[config.mk]
export PLATFORM = ihp-sg13g2
export DESIGN_NAME = multicycle_sequencer
export DESIGN_NICKNAME = d
export VERILOG_FILES = /design/src/rtl/multicycle_sequencer.sv
export SDC_FILE = /design/constraint.sdc
export NUM_CORES = 1
export LEC_CHECK = 0
export ABC_CLOCK_PERIOD_IN_PS = 800
export BUFFER_PORTS_ARGS = -buffer_cell sg13g2_buf_2
export CAP_MARGIN = 30
export CORE_AREA = 18 18 81 84
export CTS_CLUSTER_SIZE = 8
export DETAILED_ROUTE_END_ITERATION = 8
export DIE_AREA = 0 0 99 102
export HOLD_SLACK_MARGIN = 0.05
export PLACE_DENSITY = 0.46
export SLEW_MARGIN = 0
export SYNTH_ARGS = -nofsm -noshare
export SYNTH_HDL_FRONTEND = slang
export SYNTH_SLANG_ARGS = --single-unit
[constraint.sdc]
create_clock -name clk -period 0.8 [get_ports clk]
set_input_delay 0.12 -clock clk [delete_from_list [all_inputs] [get_ports clk]]
set_output_delay 0.12 -clock clk [all_outputs]
set_load 0.01 [all_outputs]
[src/rtl/multicycle_sequencer.sv]
// Multi-cycle control sequencer for the single-ALU RISC-V datapath: FETCH/DECODE/EXECUTE/MEM/WB/TRAP.
// Optional performance counters (cycle_count, instret_count) are built only when SEQ_PERF_CNT_EN is defined.
module multicycle_sequencer #(
  parameter int CNT_W = 32
) (
  input  logic             clk,
  input  logic             rst,
  input  logic [6:0]       opcode,
  input  logic             dec_reg_write,
  input  logic             dec_mem_write,
  input  logic             dec_branch,
  input  logic             alu_zero,
  output logic             imem_req,
  input  logic             imem_ready,
  output logic             dmem_req,
  output logic             dmem_we,
  input  logic             dmem_ready,
  output logic             ir_write,
  output logic             pc_write,
  output logic             pc_src,
  output logic             opnd_latch,
  output logic             alu_latch,
  output logic             mdr_latch,
  output logic             rf_we,
  output logic             illegal,
  output logic [2:0]       state_o
`ifdef SEQ_PERF_CNT_EN
  ,
  output logic [CNT_W-1:0] cycle_count,
  output logic [CNT_W-1:0] instret_count
`endif
);

  typedef enum logic [2:0] {
    S_FETCH   = 3'd0,
    S_DECODE  = 3'd1,
    S_EXECUTE = 3'd2,
    S_MEM     = 3'd3,
    S_WB      = 3'd4,
    S_TRAP    = 3'd5
  } state_t;

  localparam logic [6:0] OP_R     = 7'b0110011;
  localparam logic [6:0] OP_I     = 7'b0010011;
  localparam logic [6:0] OP_LOAD  = 7'b0000011;
  localparam logic [6:0] OP_STORE = 7'b0100011;
  localparam logic [6:0] OP_BR    = 7'b1100011;

  state_t state_q, state_d;
  logic   illegal_q, illegal_d;
  logic   retire;

  always_ff @(posedge clk) begin
    if (rst) begin
      state_q   <= S_FETCH;
      illegal_q <= 1'b0;
    end else begin
      state_q   <= state_d;
      illegal_q <= illegal_d;
    end
  end

  always_comb begin
    state_d    = state_q;
    illegal_d  = illegal_q;
    retire     = 1'b0;
    imem_req   = 1'b0;
    dmem_req   = 1'b0;
    dmem_we    = 1'b0;
    ir_write   = 1'b0;
    pc_write   = 1'b0;
    pc_src     = 1'b0;
    opnd_latch = 1'b0;
    alu_latch  = 1'b0;
    mdr_latch  = 1'b0;
    rf_we      = 1'b0;
    illegal    = illegal_q;
    state_o    = state_q;

    case (state_q)
      S_FETCH: begin
        imem_req = 1'b1;
        if (imem_ready) begin
          ir_write = 1'b1;
          pc_write = 1'b1;
          state_d  = S_DECODE;
        end
      end
      S_DECODE: begin
        opnd_latch = 1'b1;
        case (opcode)
          OP_R, OP_I, OP_LOAD, OP_STORE, OP_BR: state_d = S_EXECUTE;
          default: begin
            state_d   = S_TRAP;
            illegal_d = 1'b1;
          end
        endcase
      end
      S_EXECUTE: begin
        alu_latch = 1'b1;
        case (opcode)
          OP_BR: begin
            // Not-taken leaves the PC+4 already written during FETCH.
            pc_write = dec_branch & alu_zero;
            pc_src   = 1'b1;
            retire   = 1'b1;
            state_d  = S_FETCH;
          end
          OP_LOAD, OP_STORE: state_d = S_MEM;
          OP_R, OP_I:        state_d = S_WB;
          default:           state_d = S_FETCH;
        endcase
      end
      S_MEM: begin
        dmem_req = 1'b1;
        dmem_we  = dec_mem_write;
        if (dmem_ready) begin
          if (opcode == OP_LOAD) begin
            mdr_latch = 1'b1;
            state_d   = S_WB;
          end else begin
            retire  = 1'b1;
            state_d = S_FETCH;
          end
        end
      end
      S_WB: begin
        rf_we   = dec_reg_write;
        retire  = 1'b1;
        state_d = S_FETCH;
      end
      S_TRAP: begin
        state_d = S_TRAP;
      end
      default: state_d = S_FETCH;
    endcase

    // Reset masks every output in the same cycle so an aborted access never commits.
    if (rst) begin
      imem_req   = 1'b0;
      dmem_req   = 1'b0;
      dmem_we    = 1'b0;
      ir_write   = 1'b0;
      pc_write   = 1'b0;
      pc_src     = 1'b0;
      opnd_latch = 1'b0;
      alu_latch  = 1'b0;
      mdr_latch  = 1'b0;
      rf_we      = 1'b0;
      illegal    = 1'b0;
      state_o    = 3'd0;
    end
  end

`ifdef SEQ_PERF_CNT_EN
  logic [CNT_W-1:0] cycle_q, instret_q;

  always_ff @(posedge clk) begin
    if (rst) begin
      cycle_q   <= '0;
      instret_q <= '0;
    end else begin
      cycle_q <= cycle_q + 1'b1;
      if (retire) instret_q <= instret_q + 1'b1;
    end
  end

  assign cycle_count   = rst ? '0 : cycle_q;
  assign instret_count = rst ? '0 : instret_q;
`else
  logic [CNT_W-1:0] unused_cnt;
  logic             unused_retire;
  assign unused_cnt    = '0;
  assign unused_retire = retire;
`endif

endmodule

==> results of run 1 <==
==> sequential cells by signal (all words and copies together) (netlist names) <==
signal	cells
state_q	3
illegal_q	1
==> final timing paths <==
check                                   to  slack (ps)  cells after the start
worst max-delay path              pc_write        -230                      6
worst max register to register  state_q[1]        -160                      9
worst min-delay path            state_q[2]         130                      2
worst min register to register   illegal_q         350                      2
==> area by class of cell <==
cell class / instances / share of cell area, %
sequential: 4 / 14.45
multi-input combinational: 51 / 40.36
tie: 4 / 2.083
clock buffer: 4 / 2.474
inverter: 4 / 1.693
timing repair buffer: 53 / 38.93
==> power by group through the flow <==
stage	logic [mW]	registers [mW]	clock network, mW
2_1_floorplan	0.105	0.306	0
3_5_place_dp	0.184	0.305	0
6_report	0.216	0.305	0.146
4_1_cts	0.204	0.305	0.152
5_1_grt	0.239	0.306	0.164
3_3_place_gp	0.184	0.305	0
==> worst max-delay path: stages, from the launching register on <==
cell and delay (ps):
sg13g2_dfrbpq_2 180, sg13g2_nand2b_2 110, sg13g2_nor3_2 100, sg13g2_and4_1 170, sg13g2_nand3_1 70, sg13g2_nand2_1 40
sg13g2_buf_2 80
==> cells in the mapped netlist, drive strengths merged <==
| cell type | number | share of area, % |
|---|---|---|
| nor4 | 2 | 2.8 |
| buf | 3 | 9.0 |
| nand3b | 2 | 3.2 |
| and4 | 2 | 3.7 |
| a21oi | 5 | 5.8 |
| dfrbpq | 4 | 25 |
| tiehi | 1 | 0.92 |
| nand2b | 3 | 4.1 |
| and2 | 1 | 1.2 |
| nor3 | 6 | 7.8 |
| nor2b | 6 | 6.9 |
| o21ai | 3 | 3.5 |
| or2 | 1 | 1.4 |
| nand2 | 6 | 5.5 |
| nor2 | 7 | 6.5 |
| and3 | 1 | 1.6 |
| a21o | 1 | 1.6 |
| or3 | 1 | 1.8 |
| nand3 | 2 | 2.3 |
| inv | 4 | 2.8 |
| a22oi | 2 | 2.8 |
==> cells by family (layout without fill, tap and decap cells) <==
| kind of cell | Yosys count | after routing | share of synthesized area (%) |
|---|---|---|---|
| AND/OR/NAND/NOR | 40 | 40 | 48.85 |
| flip-flops | 4 | 4 | 24.89 |
| other | 1 | 4 | 0.9217 |
| AO/OA/AOI/OAI | 11 | 11 | 13.59 |
| buffers and inverters | 7 | 61 | 11.75 |
==> repair_timing <==
item	in CTS	in global routing
pin swaps	6	6
setup buffers	4	3
gates resized for setup	14	10
setup endpoints to repair	16	17
==> per-stage QoR <==
step	setup slack, ps	cell area (µm²)
after detailed placement	-95.08	1165
after global routing	-320.8	1393
after floorplan	-85.42	818.3
after CTS	-245.6	1281
after global placement	-96.56	1165
final	-227.6	1393
==> routing by layer <==
metal	GRT usage (%)	vias up	wire length, µm
Metal2	9.591	276	1545
Metal3	5.797	4	1030
Metal1	-	329	-
Metal4	0	0	14
Metal5	0	-	0
==> impl_metrics.prom, run 1 <==
# TYPE chip_impl_metric gauge
chip_impl_metric{name="syn_to_final_growth",unit="%"} 76.96
chip_impl_metric{name="placement.io_buffers",unit=""} 28
chip_impl_metric{name="share_seq_of_total_power",unit="%"} 45.7
chip_impl_metric{name="io_pins",unit=""} 29
chip_impl_metric{name="utilization",unit="%"} 34.75
chip_impl_metric{name="syn_area_per_cell",unit="µm²"} 12.50
chip_impl_metric{name="timing.final.ws_setup",unit="ps"} -227.6
chip_impl_metric{name="max_slew.worst_pin.slew",unit="ps"} 113.0
chip_impl_metric{name="clock_skew",unit="ps"} 3.167
chip_impl_metric{name="initial_core_util",unit="%"} 19.64
chip_impl_metric{name="synth-seq-area-share",unit="%"} 24.89
chip_impl_info{name="highest_count_cells_in_the_layout_ignoring_fill_and_taps",value="sg13g2_buf_2 (36), sg13g2_buf_1 (15), sg13g2_buf_8 (6), sg13g2_nand2_1 (5), sg13g2_nor2_1 (5)"} 1
chip_impl_metric{name="grt_util_all_layers",unit="%"} 3.755
chip_impl_metric{name="antenna_found_initial",unit=""} 0
chip_impl_metric{name="final.fill_count",unit=""} 284
chip_impl_metric{name="switching_power",unit="µW"} 168.2
chip_impl_metric{name="largest_net_degree_at_the_start_of_global_routing",unit=""} 9
chip_impl_metric{name="clk_pin_slew_worst_paths",unit="ps"} 30
chip_impl_metric{name="vias",unit=""} 609
chip_impl_metric{name="p_total",unit="µW"} 667.8
chip_impl_metric{name="timing.critical_path.required",unit="ps"} 680
chip_impl_metric{name="core_region_area",unit="µm²"} 4010
chip_impl_metric{name="cellPowerDensity",unit="nW/µm²"} 479.2
chip_impl_info{name="cts_tree",value="built"} 1
chip_impl_info{name="outcome",value="complete, but fails checks"} 1
chip_impl_info{name="layout.cells.most_common",value="sg13g2_buf_2"} 1
chip_impl_metric{name="power.share.clock",unit="%"} 21.9
chip_impl_metric{name="p_int",unit="µW"} 499.4
chip_impl_metric{name="detailedPlacementHpwl",unit="µm"} 2049
chip_impl_metric{name="final_max_slew_viol_count",unit=""} 0
chip_impl_metric{name="synth_instances",unit=""} 63
chip_impl_metric{name="routed_wirelength",unit="µm"} 2590
chip_impl_info{name="grt_setup_unrepaired",value="true"} 1
chip_impl_metric{name="clock.fmax",unit="MHz"} 973.2
chip_impl_metric{name="die_height",unit="µm"} 102
chip_impl_metric{name="wire_length_of_the_first_global_routing_pass",unit="µm"} 4125
chip_impl_metric{name="tapCellCount",unit=""} 0
chip_impl_metric{name="crit_path_max_fanout",unit=""} 2
chip_impl_metric{name="drt-initial-drc-count",unit=""} 40
chip_impl_metric{name="combPwrFrac",unit="%"} 32.4
chip_impl_info{name="regToRegStartpoint",value="state_q[2]"} 1
chip_impl_metric{name="final_layout_size_suffix_gt1_share",unit="%"} 51.67
chip_impl_metric{name="max-vdd-ir-drop",unit="mV"} 4.203
chip_impl_metric{name="max_slew_margin",unit="%"} 95.49
chip_impl_info{name="cts.root.buffer_cell",value="sg13g2_buf_2"} 1
chip_impl_metric{name="grt_pass1_vias",unit=""} 673
chip_impl_metric{name="gpl.final_weighted_congestion",unit=""} 0.5089
chip_impl_metric{name="fin_crit",unit="ps"} 1028
chip_impl_info{name="timing.hold.worst.class",value="in2reg"} 1
chip_impl_metric{name="synthesis.area",unit="µm²"} 787.5
chip_impl_metric{name="chipWidth",unit="µm"} 99
chip_impl_metric{name="drc",unit=""} 0
chip_impl_metric{name="yosys_warnings",unit=""} 1
chip_impl_metric{name="holdWs",unit="ps"} 132.0
chip_impl_metric{name="finalHoldViolCount",unit=""} 0
chip_impl_metric{name="final_antenna_diode_count",unit=""} 0
chip_impl_metric{name="worst_ep_arrival_time",unit="ps"} 910
chip_impl_metric{name="flip_flop_and_latch_area",unit="µm²"} 201.4
chip_impl_metric{name="viasPerCell",unit=""} 5.075
chip_impl_metric{name="std_cell_rows",unit=""} 17
chip_impl_metric{name="area_occupied_by_multi_input_gates",unit="µm²"} 562.5
chip_impl_metric{name="fin_crit_sh",unit="%"} 128.4
chip_impl_info{name="min_from",value="rst"} 1
chip_impl_metric{name="die_area",unit="µm²"} 10100
chip_impl_metric{name="cts.path.max_buffers",unit=""} 2
chip_impl_info{name="critical_path.startpoint_type",value="register"} 1
chip_impl_metric{name="drt-pass1-iter-count",unit=""} 4
chip_impl_metric{name="finish.cell_count_without_fillers",unit=""} 120
chip_impl_metric{name="clock_latency",unit="ps"} 140
chip_impl_metric{name="number_of_nets_still_failing_antenna_checks_after_routing",unit=""} 0
chip_impl_metric{name="p_leak",unit="nW"} 169.6
chip_impl_metric{name="ys_types",unit=""} 23
chip_impl_metric{name="cts_htree_levels",unit=""} 1
chip_impl_metric{name="wl_per_cell",unit="µm"} 21.58
chip_impl_metric{name="setup-tns-final",unit="ps"} -1957
chip_impl_metric{name="dp.cells",unit=""} 110
chip_impl_info{name="worst-setup-path-type",value="reg2out"} 1
chip_impl_metric{name="maxCapViolations",unit=""} 0
chip_impl_metric{name="tritoncts_num_sinks",unit=""} 4
chip_impl_info{name="setup.worst_path.start",value="state_q[2]"} 1
chip_impl_metric{name="grt_remaining_overflow",unit=""} 0
chip_impl_metric{name="switching_share",unit="%"} 25.19
chip_impl_metric{name="setup_viol_count_final",unit=""} 15
chip_impl_info{name="failed_checks",value="setup timing"} 1
chip_impl_metric{name="cts_buffer_count",unit=""} 3
chip_impl_metric{name="finish.net_count",unit=""} 136
chip_impl_info{name="worst_setup_path_end_kind",value="output port"} 1
chip_impl_metric{name="cts_hold_buffers",unit=""} 0
chip_impl_metric{name="fanout_violations",unit=""} 0
chip_impl_metric{name="postSynthRegisterBits",unit=""} 4
No activity file was read; power rests on OpenSTA's default activity.
==> run 2, diff against run 1 <==
--- a/config.mk
+++ b/config.mk
@@ -5,7 +5,8 @@
 export SDC_FILE = /design/constraint.sdc
 export NUM_CORES = 1
 export LEC_CHECK = 0
-export ABC_CLOCK_PERIOD_IN_PS = 800
+export ABC_AREA = 1
+export ABC_CLOCK_PERIOD_IN_PS = 1200
 export BUFFER_PORTS_ARGS = -buffer_cell sg13g2_buf_2
 export CAP_MARGIN = 30
 export CORE_AREA = 18 18 81 84
@@ -13,7 +14,8 @@
 export DETAILED_ROUTE_END_ITERATION = 8
 export DIE_AREA = 0 0 99 102
 export HOLD_SLACK_MARGIN = 0.05
-export PLACE_DENSITY = 0.46
+export MAX_ROUTING_LAYER = Metal4
+export PLACE_DENSITY = 0.43
 export SLEW_MARGIN = 0
 export SYNTH_ARGS = -nofsm -noshare
 export SYNTH_HDL_FRONTEND = slang
==> constraint.sdc (replaced) <==
create_clock -name clk -period 1.2 [get_ports clk]
set_input_delay 0.18 -clock clk [delete_from_list [all_inputs] [get_ports clk]]
set_output_delay 0.18 -clock clk [all_outputs]
set_load 0.01 [all_outputs]
==> run 2 against run 1 <==
  * The flow now finishes without violations
  * Total power shrank 19%
  * Cell area is 21% lower
  * Sequential power decreased by 18%
  * Synthesized cell count up 16%
  * Clock-buffer cell count shrank 1
  * Register-to-register slack improved by 530 ps
  * Routed wire length fell by 23%
  * First-iteration DRC count decreased by 13%
  * Via count decreased by 16%
==> impl_metrics.prom, run 2 <==
# TYPE chip_impl_metric gauge
chip_impl_metric{name="compound_gate_fraction_of_synth_area",unit="%"} 5.463
chip_impl_metric{name="holdWs",unit="ps"} 283.0
chip_impl_metric{name="route.layer.metal2.wl",unit="µm"} 1147
chip_impl_info{name="grt_setup_unrepaired",value="false"} 1
chip_impl_metric{name="final_max_slew_viol_count",unit=""} 0
chip_impl_metric{name="synth_top_area_share",unit="%"} 25.65
chip_impl_metric{name="grt_util_all_layers",unit="%"} 4.060
chip_impl_metric{name="antenna_found_initial",unit=""} 0
chip_impl_metric{name="routed_wirelength",unit="µm"} 1993
chip_impl_metric{name="fin_crit_sh",unit="%"} 91.41
chip_impl_metric{name="grt_remaining_overflow",unit=""} 0
chip_impl_metric{name="gpl.final_weighted_congestion",unit=""} 0.5899
chip_impl_metric{name="detailroute.wirelength.metal3",unit="µm"} 845
chip_impl_metric{name="io_pins",unit=""} 29
chip_impl_info{name="synthDominantAreaCellType",value="sg13g2_dfrbpq_1"} 1
chip_impl_info{name="outcome",value="finished clean"} 1
chip_impl_metric{name="synth-seq-area-share",unit="%"} 25.65
chip_impl_metric{name="p_leak",unit="nW"} 183.2
chip_impl_metric{name="max_slew.worst_pin.slew",unit="ps"} 147.7
chip_impl_metric{name="core_region_area",unit="µm²"} 4010
chip_impl_metric{name="std_cell_rows",unit=""} 17
chip_impl_metric{name="synthMuxAreaShare",unit="%"} 0
chip_impl_metric{name="initial_core_util",unit="%"} 19.05
chip_impl_info{name="synth_area_leaders",value="sg13g2_dfrbpq_1 (26%), sg13g2_nor2_1 (17%), sg13g2_nand2_1 (10%)"} 1
chip_impl_metric{name="cts.path.max_buffers",unit=""} 2
chip_impl_metric{name="cellPowerDensity",unit="nW/µm²"} 493.8
chip_impl_info{name="cts_tree",value="built"} 1
chip_impl_info{name="largest_register",value="state_q"} 1
chip_impl_metric{name="drt-initial-drc-count",unit=""} 35
chip_impl_info{name="timing.hold.worst.class",value="in2reg"} 1
chip_impl_info{name="cell_with_the_most_instances_on_the_worst_path",value="sg13g2_nand2_2"} 1
chip_impl_metric{name="crit_path_max_fanout",unit=""} 5
chip_impl_metric{name="syn_area_per_cell",unit="µm²"} 10.46
chip_impl_info{name="highest_count_cells_in_the_layout_ignoring_fill_and_taps",value="sg13g2_buf_2 (31), sg13g2_nor2_1 (18), sg13g2_nand2_1 (11), sg13g2_inv_1 (8), sg13g2_nand3_1 (5)"} 1
chip_impl_metric{name="cts_buffer_count",unit=""} 3
chip_impl_metric{name="synth_instances",unit=""} 73
chip_impl_metric{name="ys_types",unit=""} 20
chip_impl_metric{name="synthesis.area",unit="µm²"} 763.9
chip_impl_metric{name="final_antenna_diode_count",unit=""} 0
chip_impl_metric{name="clock_latency",unit="ps"} 140
chip_impl_metric{name="syn_to_final_growth",unit="%"} 43.23
chip_impl_metric{name="wire_length_of_the_first_global_routing_pass",unit="µm"} 3218
chip_impl_metric{name="fin_crit",unit="ps"} 1097
chip_impl_metric{name="p_total",unit="µW"} 540.2
chip_impl_info{name="worst_setup_path_end_kind",value="output port"} 1
chip_impl_info{name="synthFlopType",value="sg13g2_dfrbpq_1"} 1
chip_impl_metric{name="xor_xnor_portion_of_the_synthesized_cell_area",unit="%"} 0
chip_impl_metric{name="tapCellCount",unit=""} 0
chip_impl_info{name="synthMostInstantiatedCell",value="sg13g2_nor2_1"} 1
chip_impl_metric{name="cts_hold_buffers",unit=""} 0
chip_impl_metric{name="maxCapViolations",unit=""} 0
chip_impl_metric{name="worst_ep_arrival_time",unit="ps"} 920
chip_impl_info{name="worst_path_cell_chain",value="inv_4, nor2_2, nand2_2, nor2_2, nand2_2, nor3_2, nand2b_2, nand2_2, buf_2"} 1
chip_impl_metric{name="final_layout_size_suffix_gt1_share",unit="%"} 40.00
chip_impl_metric{name="placement.io_buffers",unit=""} 28
chip_impl_metric{name="setup_viol_count_final",unit=""} 0
chip_impl_metric{name="slowest_delay",unit="ps"} 210
chip_impl_metric{name="fanout_violations",unit=""} 0
chip_impl_metric{name="finish.net_count",unit=""} 127
chip_impl_info{name="worst-setup-path-type",value="reg2out"} 1
chip_impl_metric{name="viasPerCell",unit=""} 4.636
chip_impl_metric{name="postSynthRegisterBits",unit=""} 4
chip_impl_metric{name="drc",unit=""} 0
chip_impl_metric{name="max_slew_margin",unit="%"} 94.11
chip_impl_info{name="dominant_combinational_cell_family_by_area_after_synthesis",value="simple AND/OR/NAND/NOR gates"} 1
chip_impl_metric{name="drt-pass1-iter-count",unit=""} 4
chip_impl_info{name="layout_top_registers",value="state_q x3, illegal_q x1"} 1
chip_impl_metric{name="grt_pass1_vias",unit=""} 539
chip_impl_metric{name="finalHoldViolCount",unit=""} 0
chip_impl_metric{name="clk_pin_slew_worst_paths",unit="ps"} 30
chip_impl_metric{name="die_height",unit="µm"} 102
chip_impl_metric{name="timing.critical_path.required",unit="ps"} 1020
chip_impl_metric{name="yosys.area_share.simple",unit="%"} 58.19
chip_impl_metric{name="vias",unit=""} 510
chip_impl_metric{name="cts_htree_levels",unit=""} 1
chip_impl_info{name="cts.root.buffer_cell",value="sg13g2_buf_2"} 1
chip_impl_metric{name="largest_net_degree_at_the_start_of_global_routing",unit=""} 7
chip_impl_metric{name="number_of_nets_still_failing_antenna_checks_after_routing",unit=""} 0
chip_impl_metric{name="clock_skew",unit="ps"} 3.423
chip_impl_info{name="layout.cells.most_common",value="sg13g2_buf_2"} 1
chip_impl_metric{name="chipWidth",unit="µm"} 99
chip_impl_metric{name="detailedPlacementHpwl",unit="µm"} 1809
chip_impl_info{name="critical-path-slowest-cell",value="sg13g2_dfrbpq_2"} 1
chip_impl_metric{name="die_area",unit="µm²"} 10100
chip_impl_metric{name="max-vdd-ir-drop",unit="mV"} 1.629
chip_impl_info{name="yosys-top-cells-count",value="sg13g2_nor2_1 (18), sg13g2_nand2_1 (11), sg13g2_inv_1 (9), sg13g2_nand3_1 (5)"} 1
chip_impl_metric{name="largest_register_ffs",unit=""} 3
chip_impl_metric{name="tritoncts_num_sinks",unit=""} 4
chip_impl_metric{name="wl_per_cell",unit="µm"} 18.12
chip_impl_metric{name="metal4_length",unit="µm"} 0
chip_impl_metric{name="yosys_warnings",unit=""} 1
chip_impl_info{name="critical_path.startpoint_type",value="register"} 1
chip_impl_metric{name="setup-tns-final",unit="ps"} 0
chip_impl_metric{name="clock.fmax",unit="MHz"} 911.6
-- run 2: cell types whose count changed in the layout (fill, tap and decap cells not counted), moves of 3 or more --
cell,delta
sg13g2_buf_1,-11
sg13g2_buf_2,-5
sg13g2_buf_8,-6
sg13g2_inv_1,+5
sg13g2_nand2_1,+6
sg13g2_nand2b_1,+3
sg13g2_nand3_1,+3
sg13g2_nor2_1,+13
sg13g2_nor2b_1,-3
sg13g2_o21ai_1,-3
-- run 2: final cells by class --
class / count / area, µm²
multi-input cells: 56 / 486.3
tie cells: 4 / 29.03
inverters: 11 / 68.95
fillers: 304 / 2916
repair buffers: 32 / 283.0
flip-flops and latches: 4 / 199.6
clock buffers: 3 / 27.22
-- run 2: worst paths after layout --
check,to,slack [ps],cells after the start,from
setup / recovery,pc_write,100,9,state_q[1]
hold / removal,state_q[2],280,3,rst
setup reg to reg,illegal_q,370,6,state_q[0]
hold reg to reg,illegal_q,330,3,illegal_q
-- run 2: cells by family after synthesis --
| family | Yosys count |
|---|---|
| other | 1 |
| flip-flops | 4 |
| buffers and inverters | 12 |
| AO/OA/AOI/OAI | 4 |
| AND/OR/NAND/NOR | 52 |
-- run 2: worst max-delay path, delay by kind of cell, from the launching register on --
kind                   cells  cell delay, ps
flip-flops                 1             210
buffers and inverters      2             110
AND/OR/NAND/NOR            7             440
-- run 2: what timing repair did --
item | 4_1_cts | 5_1_grt
setup buffers | 0 | 3
setup endpoints to repair | 0 | 2
gates resized for setup | 0 | 3
hold endpoints to repair | 0 | 0
-- run 2: power breakdown --
group / switching (mW) / internal, mW
registers: 0.0218 / 0.227
clock network: 0.0344 / 0.0487
logic: 0.118 / 0.0898
total: 0.174 / 0.366
-- run 2: stage by stage --
stage	worst slack, ps	cell area, µm²	std cells	utilization [%]
6_report	103.1	1094	110	27.29
5_1_grt	0.4198	1094	110	27.29
4_1_cts	49.81	1067	107	26.61
3_5_place_dp	199.6	1040	104	25.93
3_3_place_gp	162.5	1040	104	25.93
2_1_floorplan	268.0	785.6	76	-
-- run 2: routing by layer --
layer   vias to the layer above  track usage (%)  part of all wire, %
Metal5                        -                -                    0
Metal4                        0                0                    0
Metal3                        0            4.571                   42
Metal2                      214            7.475                   58
Metal1                      296                -                    -
==> run 3, diff against run 2 <==
--- a/config.mk
+++ b/config.mk
@@ -6,14 +6,14 @@
 export NUM_CORES = 1
 export LEC_CHECK = 0
 export ABC_AREA = 1
-export ABC_CLOCK_PERIOD_IN_PS = 1200
+export ABC_CLOCK_PERIOD_IN_PS = 1100
 export BUFFER_PORTS_ARGS = -buffer_cell sg13g2_buf_2
 export CAP_MARGIN = 30
 export CORE_AREA = 18 18 81 84
 export CTS_CLUSTER_SIZE = 8
 export DETAILED_ROUTE_END_ITERATION = 8
 export DIE_AREA = 0 0 99 102
-export HOLD_SLACK_MARGIN = 0.05
+export HOLD_SLACK_MARGIN = 0.08
 export MAX_ROUTING_LAYER = Metal4
 export PLACE_DENSITY = 0.43
 export SLEW_MARGIN = 0
==> constraint.sdc (replaced) <==
create_clock -name clk -period 1.1 [get_ports clk]
set_input_delay 0.165 -clock clk [delete_from_list [all_inputs] [get_ports clk]]
set_output_delay 0.165 -clock clk [all_outputs]
set_load 0.01 [all_outputs]
==> run 3 against run 2 <==
  * Clock power up 10%
  * Setup slack lost 79 ps
  * Total power increased by 11%
  * Register-to-register slack lost 140 ps
  * Non-clock buffer count increased by 2
  * First-iteration DRC count down 37%
  * Routed wire length grew 3.3%
  * Via count rose by 1.2%
  * Clock skew decreased by 3.2 ps
  * Core utilization increased by 0.59 points
  * Critical endpoint unchanged
  * Largest cell class unchanged
  * Highest routed layer unchanged
==> impl_metrics.prom, run 3 (same netlist as run 2, synthesis figures left out) <==
# TYPE chip_impl_metric gauge
chip_impl_info{name="outcome",value="finished clean"} 1
chip_impl_metric{name="max_slew_margin",unit="%"} 94.07
chip_impl_metric{name="drc",unit=""} 0
chip_impl_info{name="cts.root.buffer_cell",value="sg13g2_buf_2"} 1
chip_impl_info{name="regToRegStartpoint",value="state_q[1]"} 1
chip_impl_info{name="grt_setup_unrepaired",value="true"} 1
chip_impl_metric{name="io_pins",unit=""} 29
chip_impl_metric{name="reg2reg_slack",unit="ps"} 230
chip_impl_metric{name="clock.fmax",unit="MHz"} 929.8
chip_impl_metric{name="final_max_slew_viol_count",unit=""} 0
chip_impl_metric{name="p_leak",unit="nW"} 180.1
chip_impl_metric{name="utilization",unit="%"} 27.87
chip_impl_metric{name="vias",unit=""} 516
chip_impl_metric{name="final_layout_size_suffix_gt1_share",unit="%"} 41.07
chip_impl_info{name="worst_path_cell_chain",value="inv_4, nor2_2, nand2_2, nor2_2, nand2_2, nor3_2, nand2b_2, nand2_2, buf_2"} 1
chip_impl_metric{name="clk_pin_slew_worst_paths",unit="ps"} 30
chip_impl_metric{name="wire_length_of_the_first_global_routing_pass",unit="µm"} 3225
chip_impl_metric{name="fin_crit",unit="ps"} 1076
chip_impl_metric{name="clock_latency",unit="ps"} 140
chip_impl_metric{name="viasPerCell",unit=""} 4.607
chip_impl_info{name="critical_path.startpoint_type",value="register"} 1
chip_impl_metric{name="die_height",unit="µm"} 102
chip_impl_info{name="worst_setup_path_end_kind",value="output port"} 1
chip_impl_info{name="timing.hold.worst.class",value="in2reg"} 1
chip_impl_metric{name="cellPowerDensity",unit="nW/µm²"} 536.7
chip_impl_metric{name="routed_wirelength",unit="µm"} 2058
chip_impl_metric{name="number_of_nets_still_failing_antenna_checks_after_routing",unit=""} 0
chip_impl_metric{name="syn_to_final_growth",unit="%"} 46.32
chip_impl_metric{name="die_area",unit="µm²"} 10100
chip_impl_metric{name="tritoncts_num_sinks",unit=""} 4
chip_impl_metric{name="grt_remaining_overflow",unit=""} 0
chip_impl_metric{name="chipWidth",unit="µm"} 99
chip_impl_info{name="largest_register",value="state_q"} 1
chip_impl_metric{name="cts_htree_levels",unit=""} 1
chip_impl_metric{name="cts_buffer_count",unit=""} 3
chip_impl_metric{name="final_antenna_diode_count",unit=""} 0
chip_impl_metric{name="flip_flop_and_latch_area",unit="µm²"} 199.6
chip_impl_metric{name="grt_util_all_layers",unit="%"} 4.104
chip_impl_metric{name="fin_crit_sh",unit="%"} 97.78
chip_impl_info{name="r2r-end",value="state_q[2]"} 1
chip_impl_info{name="setup.worst_path.start",value="state_q[1]"} 1
chip_impl_metric{name="placement.io_buffers",unit=""} 28
chip_impl_metric{name="timing.critical_path.required",unit="ps"} 940
chip_impl_info{name="cts_tree",value="built"} 1
chip_impl_metric{name="grt_pass1_vias",unit=""} 541
chip_impl_info{name="highest_count_cells_in_the_layout_ignoring_fill_and_taps",value="sg13g2_buf_2 (31), sg13g2_nor2_1 (16), sg13g2_nand2_1 (10), sg13g2_inv_1 (9), sg13g2_buf_1 (6)"} 1
chip_impl_metric{name="drt-initial-drc-count",unit=""} 22
chip_impl_metric{name="max_slew.worst_pin.slew",unit="ps"} 148.6
chip_impl_metric{name="final.fill_count",unit=""} 309
chip_impl_metric{name="cts_hold_buffers",unit=""} 0
chip_impl_info{name="worst-setup-path-type",value="reg2out"} 1
chip_impl_metric{name="max-vdd-ir-drop",unit="mV"} 7.388
chip_impl_metric{name="finish.cell_count_without_fillers",unit=""} 112
chip_impl_metric{name="fanout_violations",unit=""} 0
chip_impl_metric{name="finalHoldViolCount",unit=""} 0
chip_impl_metric{name="wl_per_cell",unit="µm"} 18.38
chip_impl_metric{name="area_occupied_by_multi_input_gates",unit="µm²"} 497.1
chip_impl_metric{name="setup_viol_count_final",unit=""} 0
chip_impl_metric{name="clock_skew",unit="ps"} 0.2488
chip_impl_info{name="layout_top_registers",value="state_q x3, illegal_q x1"} 1
chip_impl_metric{name="crit_path_max_fanout",unit=""} 5
chip_impl_metric{name="largest_register_ffs",unit=""} 3
chip_impl_metric{name="std_cell_rows",unit=""} 17
chip_impl_metric{name="largest_net_degree_at_the_start_of_global_routing",unit=""} 7
chip_impl_metric{name="worst_ep_arrival_time",unit="ps"} 910
chip_impl_metric{name="detailedPlacementHpwl",unit="µm"} 1821
chip_impl_metric{name="antenna_found_initial",unit=""} 0
chip_impl_metric{name="cts.path.max_buffers",unit=""} 2
chip_impl_metric{name="r2r.worst_path.cells",unit=""} 9
chip_impl_info{name="cell_with_the_most_instances_on_the_worst_path",value="sg13g2_nand2_2"} 1
chip_impl_metric{name="maxCapViolations",unit=""} 0
chip_impl_metric{name="dp.cells",unit=""} 105
chip_impl_metric{name="core_region_area",unit="µm²"} 4010
chip_impl_metric{name="tapCellCount",unit=""} 0
chip_impl_info{name="layout.cells.most_common",value="sg13g2_buf_2"} 1
chip_impl_metric{name="drt-pass1-iter-count",unit=""} 2
chip_impl_info{name="worst_setup_path_endpoint",value="pc_write"} 1
chip_impl_metric{name="initial_core_util",unit="%"} 19.05
chip_impl_metric{name="finish.net_count",unit=""} 129
chip_impl_info{name="critical-path-slowest-cell",value="sg13g2_dfrbpq_2"} 1
chip_impl_metric{name="slowest_delay",unit="ps"} 220
chip_impl_metric{name="hold_depth",unit=""} 3
chip_impl_metric{name="gpl.final_weighted_congestion",unit=""} 0.5884
## run 3: cell count changes in the layout (fill, tap and decap cells not counted)
cell,delta
sg13g2_nand2_1,-1
sg13g2_inv_1,+1
sg13g2_nand2_2,+1
sg13g2_nor2_2,+2
sg13g2_buf_1,+2
sg13g2_nor2_1,-2
sg13g2_inv_2,-1
## run 3: report_power, final
group	internal, mW	switching (mW)
Combinational	0.103	0.133
Sequential	0.248	0.0240
Clock	0.0532	0.0383
## run 3: worst min-delay path by stage
stage / start / end / slack, ps
global placement: illegal_q / illegal_q / 330
floorplan: opcode[6] / state_q[1] / 330
detailed placement: illegal_q / illegal_q / 330
finish: rst / state_q[2] / 270
global route: rst / state_q[2] / 280
CTS: rst / state_q[2] / 270
## run 3: worst max-delay path: cells and delay by family (launching register included)
kind                   cells  cell delay, ps
buffers and inverters      2             110
AND/OR/NAND/NOR            7             430
flip-flops                 1             220
## run 3: per-layer routing
metal / GRT usage, % / part of all wire, % / wire [µm]
Metal3: 4.199 / 41 / 843
Metal4: 0 / 0 / 0
Metal5: - / 0 / 0
Metal2: 8.087 / 59 / 1214
## run 3: area by class of cell
type	count	share of cell area, %
Inverter	11	6.006
Timing Repair Buffer	34	26.62
Multi-Input combinational cell	56	44.48
Sequential cell	4	17.86
Clock buffer	3	2.435
Tie cell	4	2.597
## run 3: through the flow
step                instance area [µm²]  total power [mW]  TNS (ps)  hold slack (ps)  setup WS [ps]
floorplan                         785.6            0.4068         0            332.9          183.0
global placement                   1047            0.5027         0            326.1          132.6
detailed placement                 1047            0.5006         0            333.8          121.7
CTS                                1076            0.5949         0            267.6          5.139
global route                       1118            0.6554    -133.6            283.2         -73.42
finish                             1118            0.5999         0            273.4          24.45
## run 3: what timing repair did
action                     CTS  global route
setup buffers                0             4
setup endpoints to repair    1             7
gates resized for setup      1             4
pin swaps                    0             0
